## config.mk

```make
export PLATFORM = ihp-sg13g2
export DESIGN_NAME = uart_rx_8n1
export DESIGN_NICKNAME = d
export VERILOG_FILES = /design/src/rtl/uart_pkg.sv /design/src/rtl/sync_2ff.sv /design/src/rtl/uart_rx_8n1.sv
export SDC_FILE = /design/constraint.sdc
export NUM_CORES = 1
export LEC_CHECK = 0
export ABC_AREA = 1
export BUFFER_PORTS_ARGS = -buffer_cell sg13g2_buf_2
export CAP_MARGIN = 10
export CORE_UTILIZATION = 59
export DETAILED_ROUTE_END_ITERATION = 7
export PLACE_DENSITY = 0.81
export SLEW_MARGIN = 20
export SYNTH_ARGS = -nofsm -noshare
export SYNTH_HDL_FRONTEND = slang
export SYNTH_HIERARCHICAL = 1
export SYNTH_SLANG_ARGS = --single-unit
```

## constraint.sdc

```tcl
create_clock -name clk -period 1.3 [get_ports clk]
set_input_delay 0.13 -clock clk [delete_from_list [all_inputs] [get_ports clk]]
set_output_delay 0.13 -clock clk [all_outputs]
set_load 0.005 [all_outputs]
```

## src/rtl/uart_pkg.sv

```systemverilog
// Shared UART definitions: receiver state encoding and the default board bit timing
// (12 MHz system clock, 19200 baud).
package uart_pkg;

  localparam int DEF_CLKS_PER_BIT = 625;
  localparam int DEF_CNT_SIZE     = 10;

  typedef enum logic [2:0] {
    IDLE      = 3'd0,
    START     = 3'd1,
    DATA      = 3'd2,
    STOP      = 3'd3,
    WAIT_HIGH = 3'd4
  } rx_state_e;

  // Offset of the mid-bit sample point from the start-bit falling edge.
  function automatic int half_bit(input int clks_per_bit);
    return clks_per_bit / 2;
  endfunction

endpackage

```

## src/rtl/sync_2ff.sv

```systemverilog
// Two-flop synchronizer for a single asynchronous input; the reset value is
// chosen to match the idle level of the line being synchronized.
module sync_2ff #(
  parameter logic RESET_VAL = 1'b1
) (
  input  logic clk,
  input  logic rst,
  input  logic d,
  output logic q
);

  logic meta;

  always_ff @(posedge clk) begin
    if (rst) begin
      meta <= RESET_VAL;
      q    <= RESET_VAL;
    end else begin
      meta <= d;
      q    <= meta;
    end
  end

endmodule

```

## src/rtl/uart_rx_8n1.sv

```systemverilog
// UART 8N1 receiver: synchronizes rx, times bits with an internal counter and
// presents each correctly framed byte LSB-first with a one-cycle rx_valid strobe.
module uart_rx_8n1
  import uart_pkg::*;
#(
  parameter int CLKS_PER_BIT = DEF_CLKS_PER_BIT,
  parameter int CNT_SIZE     = DEF_CNT_SIZE
) (
  input  logic       clk,
  input  logic       rst,
  input  logic       rx,
  output logic [7:0] rxbyte,
  output logic       rx_valid,
  output logic       frame_err,
  output logic       busy
);

  localparam logic [CNT_SIZE-1:0] HALF_LAST = CNT_SIZE'(half_bit(CLKS_PER_BIT) - 1);
  localparam logic [CNT_SIZE-1:0] BIT_LAST  = CNT_SIZE'(CLKS_PER_BIT - 1);

  logic                rx_s;
  rx_state_e           state, state_nx;
  logic [CNT_SIZE-1:0] cnt, cnt_nx;
  logic [2:0]          bit_idx, bit_idx_nx;
  logic [7:0]          shift, shift_nx;
  logic [7:0]          rxbyte_nx;
  logic                rx_valid_nx;
  logic                frame_err_nx;

  sync_2ff #(
    .RESET_VAL(1'b1)
  ) u_rx_sync (
    .clk (clk),
    .rst (rst),
    .d   (rx),
    .q   (rx_s)
  );

  always_ff @(posedge clk) begin
    if (rst) begin
      state     <= IDLE;
      cnt       <= '0;
      bit_idx   <= '0;
      shift     <= '0;
      rxbyte    <= 8'h00;
      rx_valid  <= 1'b0;
      frame_err <= 1'b0;
    end else begin
      state     <= state_nx;
      cnt       <= cnt_nx;
      bit_idx   <= bit_idx_nx;
      shift     <= shift_nx;
      rxbyte    <= rxbyte_nx;
      rx_valid  <= rx_valid_nx;
      frame_err <= frame_err_nx;
    end
  end

  always_comb begin
    state_nx     = state;
    cnt_nx       = cnt;
    bit_idx_nx   = bit_idx;
    shift_nx     = shift;
    rxbyte_nx    = rxbyte;
    rx_valid_nx  = 1'b0;
    frame_err_nx = 1'b0;

    case (state)
      IDLE: begin
        if (!rx_s) begin
          state_nx = START;
          cnt_nx   = '0;
        end
      end

      // Re-check the start bit at its middle; a short low pulse is a glitch.
      START: begin
        if (cnt == HALF_LAST) begin
          cnt_nx = '0;
          if (!rx_s) begin
            state_nx   = DATA;
            bit_idx_nx = '0;
          end else begin
            state_nx = IDLE;
          end
        end else begin
          cnt_nx = cnt + 1'b1;
        end
      end

      DATA: begin
        if (cnt == BIT_LAST) begin
          shift_nx   = {rx_s, shift[7:1]};
          cnt_nx     = '0;
          bit_idx_nx = bit_idx + 3'd1;
          if (bit_idx == 3'd7) begin
            state_nx = STOP;
          end
        end else begin
          cnt_nx = cnt + 1'b1;
        end
      end

      // Returning to IDLE on the stop sample itself leaves half a bit of
      // slack for a start bit that follows immediately.
      STOP: begin
        if (cnt == BIT_LAST) begin
          cnt_nx = '0;
          if (rx_s) begin
            rxbyte_nx   = shift;
            rx_valid_nx = 1'b1;
            state_nx    = IDLE;
          end else begin
            frame_err_nx = 1'b1;
            state_nx     = WAIT_HIGH;
          end
        end else begin
          cnt_nx = cnt + 1'b1;
        end
      end

      // A held-low line (break) must not be seen as a fresh start bit.
      WAIT_HIGH: begin
        if (rx_s) begin
          state_nx = IDLE;
        end
      end

      default: begin
        state_nx = IDLE;
        cnt_nx   = '0;
      end
    endcase
  end

  assign busy = (state != IDLE);

endmodule

```

## ihp-sg13g2_excerpts/config.mk

```make
# From ihp-sg13g2/config.mk (excerpt)
# The design's config.mk overrides what is set with ?=.
export DONT_USE_CELLS += \
sg13g2_lgcp_1 \
sg13g2_sighold \
sg13g2_slgcp_1 \
sg13g2_dfrbp_2
export IO_PLACER_V ?= Metal2
export IO_PLACER_H ?= Metal3
export CORE_MARGIN ?= 17.5
export PLACE_DENSITY ?= 0.65
export MIN_ROUTING_LAYER    ?= Metal2
export MAX_ROUTING_LAYER    ?= Metal5
```

## ihp-sg13g2_excerpts/tech.lef

```lef
# From ihp-sg13g2/lef/sg13g2_tech.lef (excerpt)
LAYER Metal2
  TYPE ROUTING ;
  DIRECTION VERTICAL ;
  PITCH 0.48 ;
  WIDTH 0.20 ;
END Metal2
LAYER Metal3
  TYPE ROUTING ;
  DIRECTION HORIZONTAL ;
  PITCH 0.42 ;
  WIDTH 0.20 ;
END Metal3
LAYER Metal4
  TYPE ROUTING ;
  DIRECTION VERTICAL ;
  PITCH 0.48 ;
  WIDTH 0.20 ;
END Metal4
LAYER Metal5
  TYPE ROUTING ;
  DIRECTION HORIZONTAL ;
  PITCH 0.42 ;
  WIDTH 0.20 ;
END Metal5
# From ihp-sg13g2/lef/sg13g2_stdcell.lef (excerpt)
SITE CoreSite
  CLASS CORE ;
  SIZE 0.48 BY 3.78 ;
END CoreSite
```

## ihp-sg13g2_excerpts/setRC.tcl

```tcl
# From ihp-sg13g2/setRC.tcl (excerpt)
# kohm/um and pF/um, for estimates until the routed wires are extracted.
set_layer_rc -layer Metal2 -resistance 2.53519E-03 -capacitance 1.69121E-04
set_layer_rc -layer Metal3 -resistance 1.54329E-03 -capacitance 1.82832E-04
set_layer_rc -layer Metal4 -resistance 6.31424E-04 -capacitance 1.66454E-04
set_layer_rc -layer Metal5 -resistance 6.84051E-04 -capacitance 8.57431E-05
set_wire_rc -signal -resistance 2.07259E-03 -capacitance 1.73072E-04
set_wire_rc -clock -resistance 2.48603E-03 -capacitance 1.44812E-04
```

## ihp-sg13g2_excerpts/cells.lib

```liberty
/* Excerpt of the cell library that the flow read, with its values unchanged. It holds, for a
   selection of cell families, the type with the most total area after synthesis. Some cells of the
   worst setup path after layout are included. Some of that path's arcs have their delay table, in
   full. Other cells, attributes and tables are omitted. */
/* ihp-sg13g2/lib/sg13g2_stdcell_typ_1p20V_25C.lib */
library (sg13g2_stdcell_typ_1p20V_25C) {
  delay_model : table_lookup;
  capacitive_load_unit (1,pf);
  leakage_power_unit : "1pW";
  time_unit : "1ns";
  voltage_unit : "1V";
  nom_temperature : 25;
  nom_voltage : 1.2;
  operating_conditions (sg13g2_stdcell_typ_1p20V_25C) {
    process : 1;
    temperature : 25;
    voltage : 1.2;
  }
  lu_table_template (TIMING_DELAY_7x7ds1) {
    variable_1 : input_net_transition;
    variable_2 : total_output_net_capacitance;
  }
  cell (sg13g2_a21oi_1) {
    area : 9.072;
    cell_leakage_power : 114.477;
    pin (Y) {
      direction : "output";
      function : "!((A1*A2)+B1)";
      max_capacitance : 0.3;
    }
    pin (A1) {
      direction : "input";
      capacitance : 0.00301392;
      rise_capacitance : 0.00298592;
      fall_capacitance : 0.00304192;
    }
    pin (A2) {
      direction : "input";
      capacitance : 0.00304949;
      rise_capacitance : 0.00309582;
      fall_capacitance : 0.00300316;
    }
    pin (B1) {
      direction : "input";
      capacitance : 0.00287829;
      rise_capacitance : 0.0029488;
      fall_capacitance : 0.00280779;
    }
  }
  cell (sg13g2_buf_1) {
    area : 7.2576;
    pin (X) {
      direction : "output";
      function : "A";
      max_capacitance : 0.3;
      timing () {
        related_pin : "A";
        timing_sense : positive_unate;
        timing_type : combinational;
        cell_fall (TIMING_DELAY_7x7ds1) {
          index_1 ("0.0186, 0.0966, 0.174, 0.3294, 0.6408, 1.263, 2.5074");
          index_2 ("0.001, 0.0234, 0.039, 0.0648, 0.108, 0.18, 0.3");
          values ( \
            "0.0526983, 0.107891, 0.142774, 0.200168, 0.296146, 0.455843, 0.722237", \
            "0.0854813, 0.142136, 0.177085, 0.234525, 0.330515, 0.491617, 0.756459", \
            "0.105421, 0.163464, 0.198522, 0.256115, 0.352066, 0.511884, 0.778005", \
            "0.132725, 0.194589, 0.229552, 0.287209, 0.383192, 0.54323, 0.809102", \
            "0.16867, 0.237272, 0.27227, 0.32979, 0.425438, 0.585066, 0.851331", \
            "0.212305, 0.292907, 0.329177, 0.387075, 0.482603, 0.641712, 0.908017", \
            "0.262584, 0.362418, 0.402889, 0.463657, 0.559591, 0.719389, 0.985341" \
          );
        }
      }
    }
    pin (A) {
      direction : "input";
      capacitance : 0.00226339;
      rise_capacitance : 0.00229273;
      fall_capacitance : 0.00223405;
    }
  }
  cell (sg13g2_dfrbpq_1) {
    area : 48.9888;
    cell_leakage_power : 510.516;
    pin (Q) {
      direction : "output";
      function : "IQ";
      max_capacitance : 0.3;
    }
    pin (CLK) {
      direction : "input";
      capacitance : 0.00276968;
      rise_capacitance : 0.00296935;
      fall_capacitance : 0.00253673;
    }
    pin (D) {
      direction : "input";
      capacitance : 0.00141962;
      rise_capacitance : 0.00140953;
      fall_capacitance : 0.00142972;
    }
    pin (RESET_B) {
      direction : "input";
      capacitance : 0.00508666;
      rise_capacitance : 0.00509659;
      fall_capacitance : 0.00507838;
    }
    ff (IQ,IQN) {
      clear : "RESET_B'";
      clocked_on : "CLK";
      next_state : "D";
    }
  }
  cell (sg13g2_nand2_1) {
    area : 7.2576;
    cell_leakage_power : 81.2456;
    pin (Y) {
      direction : "output";
      function : "!(A*B)";
      max_capacitance : 0.3;
    }
    pin (A) {
      direction : "input";
      capacitance : 0.00288593;
      rise_capacitance : 0.00292764;
      fall_capacitance : 0.00284422;
    }
    pin (B) {
      direction : "input";
      capacitance : 0.00297812;
      rise_capacitance : 0.00309603;
      fall_capacitance : 0.0028602;
    }
  }
  cell (sg13g2_nand3_1) {
    area : 9.072;
    pin (Y) {
      direction : "output";
      function : "!(A*B*C)";
      max_capacitance : 0.3;
      timing () {
        related_pin : "C";
        timing_sense : negative_unate;
        timing_type : combinational;
        cell_fall (TIMING_DELAY_7x7ds1) {
          index_1 ("0.0186, 0.0966, 0.174, 0.3294, 0.6408, 1.263, 2.5074");
          index_2 ("0.001, 0.0234, 0.039, 0.0648, 0.108, 0.18, 0.3");
          values ( \
            "0.0571511, 0.192513, 0.285443, 0.439264, 0.696317, 1.12471, 1.839", \
            "0.0828929, 0.223763, 0.317191, 0.471129, 0.728545, 1.15743, 1.87152", \
            "0.099889, 0.250183, 0.344842, 0.499122, 0.756678, 1.18554, 1.8998", \
            "0.123249, 0.295429, 0.395541, 0.55316, 0.811579, 1.24064, 1.95658", \
            "0.153729, 0.37037, 0.482429, 0.65214, 0.919915, 1.35218, 2.06685", \
            "0.191117, 0.4857, 0.621321, 0.817591, 1.11162, 1.56554, 2.29138", \
            "0.248953, 0.650458, 0.832689, 1.07665, 1.42319, 1.93123, 2.70611" \
          );
        }
      }
    }
    pin (A) {
      direction : "input";
      capacitance : 0.00287977;
      rise_capacitance : 0.00291574;
      fall_capacitance : 0.0028438;
    }
    pin (B) {
      direction : "input";
      capacitance : 0.00300949;
      rise_capacitance : 0.00311491;
      fall_capacitance : 0.00290407;
    }
    pin (C) {
      direction : "input";
      capacitance : 0.00297917;
      rise_capacitance : 0.00310025;
      fall_capacitance : 0.00285809;
    }
  }
  cell (sg13g2_nor2_1) {
    area : 7.2576;
    cell_leakage_power : 82.9235;
    pin (Y) {
      direction : "output";
      function : "!(A+B)";
      max_capacitance : 0.3;
    }
    pin (A) {
      direction : "input";
      capacitance : 0.00304068;
      rise_capacitance : 0.00301218;
      fall_capacitance : 0.00306918;
    }
    pin (B) {
      direction : "input";
      capacitance : 0.00291906;
      rise_capacitance : 0.00299277;
      fall_capacitance : 0.00284534;
    }
  }
  cell (sg13g2_o21ai_1) {
    area : 9.072;
    cell_leakage_power : 126.64;
    pin (Y) {
      direction : "output";
      function : "!((A1+A2)*B1)";
      max_capacitance : 0.3;
    }
    pin (A1) {
      direction : "input";
      capacitance : 0.00337155;
      rise_capacitance : 0.00346418;
      fall_capacitance : 0.00327892;
    }
    pin (A2) {
      direction : "input";
      capacitance : 0.0033406;
      rise_capacitance : 0.00352754;
      fall_capacitance : 0.00315366;
    }
    pin (B1) {
      direction : "input";
      capacitance : 0.00320963;
      rise_capacitance : 0.00329962;
      fall_capacitance : 0.00311964;
    }
  }
}
```

# Word-level counts from Yosys, hierarchy flattened

Index checks and enable logic that the tools add are counted.

Divide/modulo/power cells: 0
Multipliers: 0
Multiplexer cells: 19
Order comparisons: 0
Equality and inequality tests: 14
Shifts and indexed selects: 0
Add/sub/neg operators: 2
Reductions and logical operators: 10
Bitwise gates (word level): 3

Operators with widths:

| cell                  | count |
|---|---|
| $pmux 10 s4           | 1 |
| $mux 10               | 3 |
| $mux 3                | 10 |
| $pmux 3 s5            | 1 |
| $ne 2x2->1 const B    | 6 |
| $add 10x1->10 const B | 1 |
| $eq 10x10->1 const B  | 1 |
| $eq 10x9->1 const B   | 1 |
| $eq 3x2->1 const B    | 2 |
| $eq 3x3->1 const B    | 2 |
| $pmux 3 s2            | 1 |
| $reduce_and 6->1      | 1 |
| $reduce_and 2->1      | 2 |
| $reduce_and 4->1      | 1 |
| $add 3x1->3 const B   | 1 |
| $eq 3x1->1 const B    | 1 |
| $logic_not 3->1       | 1 |
| $not 1->1             | 3 |
| $reduce_and 3->1      | 1 |
| $reduce_bool 3->1     | 1 |
| $reduce_or 3->1       | 1 |
| $mux 1                | 2 |
| $mux 2                | 1 |
| $ne 2x1->1 const B    | 1 |
| 2 further kinds       | 2 |

Latch bits: 0
Output and inout bits: 11
Input bits: 3
Bits in writable memories: 0
Memories kept: 0
Register bits: 36
Word-level logic and storage cells: 57
Bits in read-only memories: 0

# Longest topological paths before layout

Depth after elaboration: 4
Depth in mapped cells: 10
Depth with buffers taken out: 10

# By module

Netlist, hierarchy kept.

By module, submodules not included:

| module      | sequential area each (um2) | instances | cells an instance | area an instance (um2) |
|---|---|---|---|---|
| uart_rx_8n1 | 1665.6                     | 1         | 218               | 3198.7 |
| sync_2ff    | 98.0                       | 1         | 8                 | 152.4 |

# Worst setup path before layout

No wires, ideal clock.

Path type: reg2reg
Start: register cnt[4]
End: register rxbyte[2]
Clock period less this slack: 979 ps
Library setup time: 122 ps
Path buffers: 2
Stages on the path, launching flop included: 9
Required time: 1178 ps
Arrival time: 856 ps
Slack: 321 ps
Path through: dfrbpq_1 nand2_1 nor2_2 nor2b_2 nand3_1 buf_4 buf_4 o21ai_1 a21oi_1

Word-level cells in the longest chain between the ends: 2

Ends and longest elaborated chain:

| item                       | line               | RTL |
|---|---|---|
| start, declared            | uart_rx_8n1.sv:23  | `logic [CNT_SIZE-1:0] cnt, cnt_nx;` |
| start signal, assigned     | uart_rx_8n1.sv:50  | `cnt <= cnt_nx;` |
| $eq 10x10->1               | uart_rx_8n1.sv:107 | `if (cnt == BIT_LAST) begin` |
| $reduce_and 3->1 (no line) | n/a                |  |
| end signal, assigned       | uart_rx_8n1.sv:53  | `rxbyte <= rxbyte_nx;` |
| end, declared              | uart_rx_8n1.sv:12  | `output logic [7:0] rxbyte,` |

No other way between the ends.
A chain may end at the register's enable or synchronous reset.

# Worst setup path after layout

Start: register state[2]
End: register rxbyte[4]

Word-level cells in the longest chain between the ends: 2

Ends and longest elaborated chain:

| item                       | line              | RTL |
|---|---|---|
| start, declared            | uart_rx_8n1.sv:22 | `rx_state_e state, state_nx;` |
| start signal, assigned     | uart_rx_8n1.sv:49 | `state <= state_nx;` |
| $eq 3x2->1                 | uart_rx_8n1.sv:68 | `case (state)` |
| $reduce_and 3->1 (no line) | n/a               |  |

No other way between the ends.

# Use of the excerpt's cells after synthesis

Instances and area:

| cell                          | count | area of all instances (um2) |
|---|---|---|
| dfrbpq_1                      | 36    | 1763.6 |
| nand2_1                       | 30    | 217.7 |
| nor2_1                        | 29    | 210.5 |
| a21oi_1                       | 20    | 181.4 |
| o21ai_1                       | 20    | 181.4 |
| nand3_1                       | 18    | 163.3 |
| buf_1                         | 1     | 7.3 |
| types not in the excerpt (18) | 72    | 625.9 |
| all cells                     | 226   | 3351.1 |

# Cell delays on the worst setup path of the routed design

With extracted wires. A load is pins plus wire; the timer also models wire resistance, so a delay can differ from the table's value at that load.

Path type: reg2reg
Launch clock arrival: 0.2185 ns

Arc by arc:

| cell     | pins   | edges      | wire delay to the input (ns) | input transition (ns) | output load (pF) | arc delay (ns) |
|---|---|---|---|---|---|---|
| dfrbpq_1 | CLK->Q | rise->fall | 0.0000                       | 0.0424                | 0.0275           | 0.2294 |
| inv_1    | A->Y   | fall->rise | 0.0001                       | 0.0899                | 0.0143           | 0.0891 |
| nand2_2  | A->Y   | rise->fall | 0.0001                       | 0.0767                | 0.0257           | 0.1056 |
| nor2_1   | B->Y   | fall->rise | 0.0003                       | 0.0932                | 0.0077           | 0.1005 |
| nand3_1  | C->Y   | rise->fall | 0.0000                       | 0.0898                | 0.0070           | 0.1182 |
| buf_1    | A->X   | fall->fall | 0.0001                       | 0.0865                | 0.0310           | 0.1545 |
| buf_1    | A->X   | fall->fall | 0.0004                       | 0.1020                | 0.0192           | 0.1330 |
| a21oi_1  | A2->Y  | fall->rise | 0.0001                       | 0.0688                | 0.0057           | 0.1012 |

Arrival time: 1.2512 ns
Required time: 1.3899 ns
Slack: 0.1387 ns

==> flow_metrics.env <==
export IMPL_status="complete, no violations"
export IMPL_grtUsageTotal=0.0631
export IMPL_vias=1503
export IMPL_grt_pass1_vias=1558
export IMPL_pwr_share_clk=0.203
export IMPL_io_buffers=13
export IMPL_r2r_end="rxbyte[4]$_SDFFE_PP0P_"
export IMPL_cts_htree_levels=3
export IMPL_period_share=0.893
export IMPL_detail_route_wl_per_cell_um=17.3
export IMPL_seqPwrFrac=0.628
export IMPL_hold_slack_ps=65.5
export IMPL_wl_metal4_um=134
export IMPL_syn_to_final_growth_pct=15.4
export IMPL_grt_overflow_total=0
export IMPL_dp_hpwl_mm=3.98
export IMPL_reg2reg_depth=7
export IMPL_synth_seq_cells=36
export IMPL_drv_slew=0
export IMPL_die_w_um=110
export IMPL_row_count=19
export IMPL_gp_congestion=0.454
export IMPL_setup_viol=0
export IMPL_regArea_um2=1760
export IMPL_rrSetupSlack_ps=140
export IMPL_r2r_start="state[2]$_SDFFE_PP0P_"
export IMPL_diodes=0
export IMPL_avgViaCountPerCell=5.20
export IMPL_worst_slew_pin_slew_ps=176
export IMPL_clk_latency_ps=220
export IMPL_placeableCoreArea_um2=5380
export IMPL_dieArea_um2=12200
export IMPL_vdd_drop_max_mv=4.40
export IMPL_yosysSeqAreaShare=0.526
export IMPL_final_nets=290
export IMPL_initial_utilization=0.623
export IMPL_cp_required_ps=1390
export IMPL_p_int_mw=1.97
export IMPL_numCtsBuffers=9
export IMPL_fin_setup_tns_ps=0
export IMPL_antenna_found_initial=0
export IMPL_drt_pass1_iterations=4
export IMPL_metal2_length_mm=2.66
export IMPL_hold_class="in -> reg"
export IMPL_yosys_top_cells_area="dfrbpq_1, nand2_1, nor2_1, a21oi_1, o21ai_1"
export IMPL_ys_types=25
export IMPL_rsz0062_at_grt="no"
export IMPL_grt_pass1_wl_mm=8.56
export IMPL_pre_cts_ws_ps=156
export IMPL_worstPathMaxFanout=8
export IMPL_hold_violations=0
export IMPL_postSynthCellCount=226
export IMPL_post_route_min_period_ps=1160
export IMPL_syn_cell_area_um2=3350
export IMPL_cp_endpoint="rxbyte[4]$_SDFFE_PP0P_"
export IMPL_taps=0
export IMPL_drive_gt1_frac=0.149
export IMPL_yosys_warnings=4
export IMPL_slew_headroom=0.930
export IMPL_drc=0
export IMPL_drtAntennaViolNets=0
export IMPL_fin_util=0.719
export IMPL_multiInputGateArea_um2=1300
export IMPL_p_switching_mw=0.552
export IMPL_arrival_ps=1250
export IMPL_start_kind="register"
export IMPL_initialDrtViolationCount=128
export IMPL_grt_max_degree=9
export IMPL_io_pin_count=14
export IMPL_finalWorstSetupSlack_ps=139
export IMPL_dieHeight_um=110
export IMPL_clock_sinks=36
export IMPL_cts_tree="built"
export IMPL_metal3WireLength_mm=2.22
export IMPL_swShare=0.219
export IMPL_yosys_area_top_type="dfrbpq_1"
export IMPL_avgSynthCellArea_um2=14.8
export IMPL_fillers=270
export IMPL_synth_top_area_share=0.526
export IMPL_power_density_nw_per_um2=653
export IMPL_fin_skew_ps=5.69
export IMPL_startpoint="state[2]$_SDFFE_PP0P_"
export IMPL_cts_buffer_depth=2
export IMPL_critical_path_class="reg -> reg"
export IMPL_end_kind="register"
export IMPL_fmax_mhz=861
export IMPL_clkTransAtPathRegs_ps=40
export IMPL_cap_violations=0
export IMPL_p_leak_nw=108
export IMPL_p_comb_frac=0.169
export IMPL_drv_fanout=0
export IMPL_cts_root_buffer="buf_4"
export IMPL_routed_wl_mm=5.01
==> worst min path at each step <==
| stage | from | cells past startpoint | slack [ps] | endpoint |
|---|---|---|---|---|
| after floorplan | rst | 1 | 180 | cnt[7]$_SDFFE_PP0P_ |
| after global placement | u_rx_sync/meta$_SDFF_PP1_ | 2 | 260 | u_rx_sync/q$_SDFF_PP1_ |
| after detailed placement | u_rx_sync/meta$_SDFF_PP1_ | 2 | 260 | u_rx_sync/q$_SDFF_PP1_ |
| after CTS | rx | 3 | 60 | u_rx_sync/meta$_SDFF_PP1_ |
| after global routing | rx | 3 | 40 | u_rx_sync/meta$_SDFF_PP1_ |
| final | rx | 3 | 70 | u_rx_sync/meta$_SDFF_PP1_ |
==> cell type report <==
cell class,count,share of cell area
clock buffer,9,0.0338
clock inverter,4,0.00563
inverter,34,0.0526
multi-input combinational,148,0.336
sequential,36,0.456
tie,36,0.0676
timing repair buffer,22,0.0479
==> cells in the final DEF (no fill, tap or decap) <==
cell      netlist  layout
nand3b_1        1       1
nor2b_2         1       1
buf_4           3       9
xnor2_1         1       1
nor2_2          4       4
nand2_1        30      30
and3_1          1       1
tiehi           2      36
nor3_1          5       5
a22oi_1         2       2
nand2b_1        2       2
inv_4           2       2
nor2_1         29      29
buf_2           2      14
a21oi_1        20      20
inv_1          28      32
inv_2           4       4
nor3_2          3       3
nand3_1        18      18
o21ai_1        20      20
nand2_2         6       6
xor2_1          1       1
dfrbpq_1       36      36
nor2b_1         4       4
buf_1           1       8
==> repair_timing <==
item                                    in CTS  in global routing
endpoints found under the setup margin       0                  4
gates resized for setup                      0                  1
hold buffers                                 0                  0
setup buffers                                0                  0
==> worst max-delay path, cell delays in order (launching register included) <==
cell      delay [ps]
dfrbpq_1         230
inv_1             90
nand2_2          110
nor2_1           100
nand3_1          120
buf_1            150
buf_1            130
a21oi_1          100
==> per-layer routing <==
metal	track usage	up-vias	share of wire
Metal3	0.0987	33	0.44
Metal5	0	-	0
Metal2	0.162	631	0.53
Metal4	0	0	0.027
Metal1	-	839	-
==> through the flow <==
stage | area (um^2) | power (mW) | instances
finish | 3870 | 2.52 | 289
global route | 3870 | 2.66 | 289
CTS | 3860 | 2.54 | 289
detailed placement | 3710 | 2.03 | 276
global placement | 3710 | 2.02 | 276
floorplan | 3600 | 1.93 | 260
==> power by group through the flow <==
stage	registers, mW	clock network (mW)	logic, mW
after floorplan	1.59	0	0.332
after global placement	1.60	0	0.418
after detailed placement	1.60	0	0.426
after CTS	1.58	0.533	0.426
after global routing	1.59	0.582	0.492
final	1.58	0.512	0.426
==> sequential cells by signal, indices dropped and copies added, names as in the netlist <==
name and flops:
shift 8, frame_err 1, rx_valid 1, state 3, bit_idx 3, cnt 10
u_rx_sync/q 1, rxbyte 8, u_rx_sync/meta 1
==> cells in the mapped netlist <==
master	number
tiehi	2
nand2b_1	2
nor2b_2	1
nor3_2	3
nand2_1	30
nor2_1	29
nor3_1	5
nand2_2	6
xnor2_1	1
and3_1	1
dfrbpq_1	36
xor2_1	1
a21oi_1	20
o21ai_1	20
nand3_1	18
a22oi_1	2
nand3b_1	1
inv_1	28
buf_2	2
nor2_2	4
inv_4	2
buf_4	3
nor2b_1	4
inv_2	4
buf_1	1
==> logic make-up after synthesis <==
logic type	Yosys count	share of synthesized area
AOI/OAI and AO/OA	42	0.115
xor gates and xnor gates	2	0.00866
other	2	0.00433
buffers and inverters	40	0.0812
and+or+nand+nor	104	0.265
DFF	36	0.526
No activity file was read; power rests on OpenSTA's default activity.
